$ cat config.mk
export PLATFORM = asap7
export DESIGN_NAME = polyphase_interp
export DESIGN_NICKNAME = d
export VERILOG_FILES = /design/src/rtl/polyphase_interp.sv
export SDC_FILE = /design/constraint.sdc
export NUM_CORES = 2
export LEC_CHECK = 0
export ABC_AREA = 1
export BUFFER_PORTS_ARGS = -buffer_cell BUFx2_ASAP7_75t_R
export CORE_UTILIZATION = 30
export CORNER = BC
export CTS_BUF_LIST = BUFx4_ASAP7_75t_R
export DETAILED_ROUTE_END_ITERATION = 6
export PLACE_DENSITY = 0.52
export SETUP_SLACK_MARGIN = 5.0
export SLEW_MARGIN = 10
export SYNTH_ARGS = -nofsm -noshare
export SYNTH_HDL_FRONTEND = slang
export SYNTH_SLANG_ARGS = --single-unit
$ cat constraint.sdc
# times in ps, capacitances in fF
create_clock -name i_clk -period 2360 [get_ports i_clk]
set_input_delay 236 -clock i_clk [delete_from_list [all_inputs] [get_ports i_clk]]
set_output_delay 236 -clock i_clk [all_outputs]
set_load 5 [all_outputs]
$ cat src/rtl/polyphase_interp.sv
// polyphase_interp
//   Time-multiplexed polyphase interpolator. Each accepted input sample
//   produces UPFACTOR output samples. Output phase p is
//   y_p = sum_k h[k*UPFACTOR+p] * x[k], computed with one
//   multiplier-accumulator. Each result is rounded to OW bits with
//   round-half-to-even, then either saturated or wrapped.
//
// Ports
//   i_clk, i_reset_n    clock; asynchronous active-low reset
//   i_coef_we/addr/data coefficient RAM write (ignored while o_busy)
//   i_valid, o_ready    input sample handshake, sample on i_sample
//   o_valid, i_ready    output sample handshake, sample on o_sample
//   o_busy              block is not idle
//   o_ovf               sticky overflow flag (cleared only by reset)
module polyphase_interp #(
  parameter int IW       = 16,
  parameter int TW       = 16,
  parameter int OW       = 16,
  parameter int NTAPS    = 32,
  parameter int UPFACTOR = 4,
  parameter int SAT      = 1
) (
  input  logic                     i_clk,
  input  logic                     i_reset_n,
  input  logic                     i_coef_we,
  input  logic [$clog2(NTAPS)-1:0] i_coef_addr,
  input  logic [TW-1:0]            i_coef_data,
  input  logic                     i_valid,
  output logic                     o_ready,
  input  logic [IW-1:0]            i_sample,
  output logic                     o_valid,
  input  logic                     i_ready,
  output logic [OW-1:0]            o_sample,
  output logic                     o_busy,
  output logic                     o_ovf
);

  localparam int L   = NTAPS / UPFACTOR;
  localparam int AW  = IW + TW + $clog2(L);
  localparam int D   = IW + TW - 1 - OW;
  localparam int PW  = $clog2(UPFACTOR);
  localparam int KW  = $clog2(L + 1);
  localparam int LW  = $clog2(L);
  localparam int MW  = IW + TW;
  localparam int CAW = $clog2(NTAPS);
  // One bit more than the truncated accumulator, so the round-up carry can
  // never wrap.
  localparam int RW  = AW - D + 1;

  localparam logic [KW-1:0] KLAST = KW'(L);
  localparam logic [PW-1:0] PLAST = PW'(UPFACTOR - 1);
  localparam logic [D-1:0]  HALF  = D'(1) << (D - 1);

  typedef enum logic [1:0] {IDLE, MAC, OUT} state_e;

  function automatic logic signed [RW-1:0] round_conv(input logic signed [AW-1:0] a);
    logic signed [RW-1:0] t;
    logic [D-1:0]         rem;
    logic                 up;
    t   = RW'(a >>> D);
    rem = a[D-1:0];
    up  = (rem > HALF) || ((rem == HALF) && t[0]);
    return t + signed'({{(RW-1){1'b0}}, up});
  endfunction

  function automatic logic fits_ow(input logic signed [RW-1:0] r);
    logic signed [OW-1:0] lo;
    lo = r[OW-1:0];
    return RW'(lo) == r;
  endfunction

  function automatic logic [OW-1:0] to_ow(input logic signed [RW-1:0] r);
    if (fits_ow(r) || (SAT == 0)) return r[OW-1:0];
    return r[RW-1] ? {1'b1, {(OW-1){1'b0}}} : {1'b0, {(OW-1){1'b1}}};
  endfunction

  state_e               state_q, state_d;
  logic [PW-1:0]        p_q, p_d;
  logic [KW-1:0]        k_q, k_d;
  logic signed [AW-1:0] acc_q, acc_d;
  logic signed [MW-1:0] prod_q, prod_d;
  logic                 valid_q, valid_d;
  logic [OW-1:0]        sample_q, sample_d;
  logic                 ovf_q, ovf_d;
  logic                 accept;

  // The coefficient RAM has no reset, so its contents survive i_reset_n.
  logic signed [TW-1:0] coef_q [NTAPS];
  logic signed [IW-1:0] x_q [L];

  logic [LW-1:0]        k_idx;
  logic [CAW-1:0]       tap_idx;
  logic signed [MW-1:0] mult;
  logic signed [AW-1:0] acc_sum;
  logic signed [RW-1:0] rounded;

  assign o_ready  = (state_q == IDLE);
  assign o_busy   = (state_q != IDLE);
  assign o_valid  = valid_q;
  assign o_sample = sample_q;
  assign o_ovf    = ovf_q;

  always_ff @(posedge i_clk) begin
    if (i_coef_we && !o_busy) coef_q[i_coef_addr] <= i_coef_data;
  end

  // Stage 0: tap select and multiply. k == L is the drain cycle and has no
  // tap, so the index is held at 0 to stay inside the arrays.
  always_comb begin
    k_idx   = (k_q < KLAST) ? LW'(k_q) : '0;
    tap_idx = CAW'(int'(k_idx) * UPFACTOR + int'(p_q));
    mult    = MW'(coef_q[tap_idx]) * MW'(x_q[k_idx]);
    acc_sum = acc_q + AW'(prod_q);
    rounded = round_conv(acc_sum);
  end

  always_comb begin
    state_d  = state_q;
    p_d      = p_q;
    k_d      = k_q;
    acc_d    = acc_q;
    prod_d   = prod_q;
    valid_d  = valid_q;
    sample_d = sample_q;
    ovf_d    = ovf_q;
    accept   = 1'b0;
    unique case (state_q)
      IDLE: begin
        if (i_valid) begin
          accept  = 1'b1;
          state_d = MAC;
          p_d     = '0;
          k_d     = '0;
          acc_d   = '0;
          prod_d  = '0;
        end
      end
      MAC: begin
        // Stage 1: accumulate the product registered on the previous cycle.
        acc_d = acc_sum;
        if (k_q < KLAST) begin
          prod_d = mult;
          k_d    = k_q + KW'(1);
        end else begin
          prod_d   = '0;
          state_d  = OUT;
          valid_d  = 1'b1;
          sample_d = to_ow(rounded);
          if (!fits_ow(rounded)) ovf_d = 1'b1;
        end
      end
      OUT: begin
        if (i_ready) begin
          valid_d = 1'b0;
          if (p_q != PLAST) begin
            p_d     = p_q + PW'(1);
            k_d     = '0;
            acc_d   = '0;
            prod_d  = '0;
            state_d = MAC;
          end else begin
            state_d = IDLE;
          end
        end
      end
      default: state_d = IDLE;
    endcase
  end

  always_ff @(posedge i_clk or negedge i_reset_n) begin
    if (!i_reset_n) begin
      state_q  <= IDLE;
      p_q      <= '0;
      k_q      <= '0;
      acc_q    <= '0;
      prod_q   <= '0;
      valid_q  <= 1'b0;
      sample_q <= '0;
      ovf_q    <= 1'b0;
      for (int i = 0; i < L; i++) x_q[i] <= '0;
    end else begin
      state_q  <= state_d;
      p_q      <= p_d;
      k_q      <= k_d;
      acc_q    <= acc_d;
      prod_q   <= prod_d;
      valid_q  <= valid_d;
      sample_q <= sample_d;
      ovf_q    <= ovf_d;
      if (accept) begin
        for (int i = L - 1; i > 0; i--) x_q[i] <= x_q[i-1];
        x_q[0] <= i_sample;
      end
    end
  end

endmodule

==> impl_metrics.toml <==
[clock_tree]
postCtsSetupRepairBufs = 0
cts_buffer_depth = 3
clkTransAtPathRegs_ps = 13
cts-resized-gates = 0
cts_max_level = 4
cts_tree = "done"
cts_hold_buf = 0
cts-buffers-inserted = 137
insertion_delay_ps = 99
clockRootBuffer = "BUFx4"
cts.sinks = 733

[worst_setup_path]
worstPathMaxFanout = 72
path_class = "reg2reg"
crit_slowest_cell = "INVx4"
reg2reg_depth = 29
crit_family = "compound AO/OA/AOI/OAI gates"
r2r-end = "prod_q[30]"
crit_path_frequent_cell = "FAx1"
rrSetupSlack_ps = 1350
crit_end = "prod_q[30]"
critPathRequiredTime_ps = 2437
startpoint = "p_q[0]"
cp.buffers_inverters = 7
critical_path.endpoint_type = "flop"
start_kind = "flop"
slowest_delay_ps = 74
r2r_start = "p_q[0]"
cp.depth = 29
arrival_ps = 1087

[grt]
grt.m2_usage_pct = 19.54
grt_max_degree = 105
gr-max-usage-layer = "M2"
grt_pass1_wl_um = 25050
grt_overflow = 0
use_m3_pct = 15.79
grt.m4_usage_pct = 1.729
grt_usage_pct = 7.873
grt_pass1_vias = 42630

[floorplanning]
dieArea_um2 = 2520
core-area_um2 = 2315
initial_core_util_pct = 30.11
row_count = 178
fp.dieW_um = 50.20
die_h_um = 50.20
ioPinCount = 62

[worst_hold_path]
hp-class = "reg2reg"

[synthesis]
netlist.area_leader.share_pct = 21.42
synth_fa_ha_area_share_pct = 6.934
synth_area_leaders = "DFFHQNx1 21%, DFFASRHQNx1 12%, AO21x1 9.0%"
synth_xor_area_share_pct = 4.499
yosys.cell_types.count = 48
ys.warnings.count = 1
synthesis.area_um2 = 697.0
synthCells = 5726
yosys.area.top_type = "DFFHQNx1"
synth-compound-area-share_pct = 25.41
synthSimpleGateAreaFrac_pct = 19.62
avgSynthCellArea_um2 = 0.1217
ys_seq_elements = 733
synth_seq_area_share_pct = 33.44
synth_comb_area_leader = "compound AO/OA/AOI/OAI gates"

[sta]
hold_viol = 0
rsz0062_at_grt = "no"
post-route-min-period_ps = 1010
fin_crit_sh_pct = 42.81
fin_tns_setup_ps = 0
skew_ps = 10.31
max_slew_margin_pct = 9.076
max_slew.worst_pin.slew_ps = 291.0
finalSetupViolCount = 0
fmax_mhz = 989.8
hold_ws_ps = 36.43
final_max_slew_viol_count = 0

[detailed_routing]
wirelength_um = 16720
ant_nets = 0
drt-pass1-iter-count = 4
drc = 0
via_per_inst = 7.431
vias = 47430
wl_per_cell_um = 2.620
drt-initial-drc-count = 1095

[finish]
num_antenna_cells = 0
finalNonFillerCells = 6383
area_delta_synth_final_pct = 4.010
layout.nets = 6117
drive_gt1_share_pct = 21.34
layout_common_cells = "944 x INVx1, 715 x AO21x1, 678 x NOR2x1"
final_common_cell = "INVx1"
fill_cells = 10930

[run_status]
status = "finished, final reports clean"

[placed_design]
hpwl_um = 10800
io_buffers = 61
place_inst = 6151
place_congestion = 0.5586

[job]
maxCapViolCount = 0
==> worst register-to-register path: cells and delay by family (launching register included) <==
| family | cells | stage delay [ps] |
|---|---|---|
| AO/OA/AOI/OAI | 11 | 270 |
| flip-flops | 1 | 43 |
| adder cells (fa/ha/maj) | 6 | 241 |
| XOR/XNOR | 1 | 31 |
| AND/OR/NAND/NOR | 4 | 160 |
| buffers and inverters | 7 | 250 |
==> cell usage after synthesis (all sizes together) <==
cell and count:
AND2 238, AND3 78, AO21 717, AO22 1, AO221 85, AO31 1, AO32 43, AOI21 198
AOI211 7, AOI22 5, AOI221 10, BUF 362, DFFASRHQN 221, DFFHQN 512, FA 231, INV 950
MAJ 9, NAND2 489, NAND3 8, NOR2 686, NOR3 1, OA21 401, OA211 16, OA22 3
OAI21 189, OAI22 29, OR2 27, OR3 7, OR4 3, OR5 3, TIEHI 1, XNOR2 38
XOR2 157
==> layer usage <==
| metal | up-vias | wire length (um) |
|---|---|---|
| M1 | 17670 | - |
| M2 | 27540 | 7138 |
| M3 | 1948 | 8050 |
| M4 | 272 | 1227 |
| M5 | 4 | 294 |
| M6 | 0 | 12 |
| M7 | - | 0 |
==> metrics by stage <==
stage                     setup WS (ps)  utilization [%]  instance area (um2)
after floorplan                    1506                -                706.6
after global placement             1367            30.31                701.7
after detailed placement           1367            30.31                701.7
after CTS                          1367            31.32                725.0
after global routing               1302            31.32                725.0
final                              1350            31.32                725.0
==> cell type report <==
cell class	instances	area, um2	share of cell area, %
clock buffer	207	21.13	2.914
clock inverter	25	2.172	0.2997
inverter	950	41.77	5.762
multi-input combinational	3680	393.8	54.32
sequential	733	233.1	32.15
tap	446	13.01	1.794
tie	221	9.667	1.333
timing repair buffer	121	10.32	1.424
==> logic make-up after synthesis <==
kind of cell    after synthesis
compound gates             1705
xor+xnor                    195
fa+ha+maj                   240
buf+inv                    1312
flops                       733
other cells                   1
simple gates               1540
==> worst min-delay path by stage <==
stage            start      end  slack, ps  depth (start not counted)
6_report       x_q[93]  x_q[77]         36                          1
5_1_grt        x_q[93]  x_q[77]         39                          1
4_1_cts        x_q[38]  x_q[22]         36                          1
3_5_place_dp   x_q[15]  x_q[15]         39                          1
3_3_place_gp    x_q[4]   x_q[4]         38                          1
2_1_floorplan  x_q[10]  x_q[10]         37                          1
==> flip-flops by register name, summed over array words and instances (netlist names) <==
signal,flops
coef_q,512
x_q,128
acc_q,35
prod_q,32
o_sample,16
k_q,4
p_q,2
state_q,2
o_ovf,1
o_valid,1
Power is left out: the tool's default activity adds up to more than one toggle a clock period on the data nets, which glitch-free logic cannot reach.
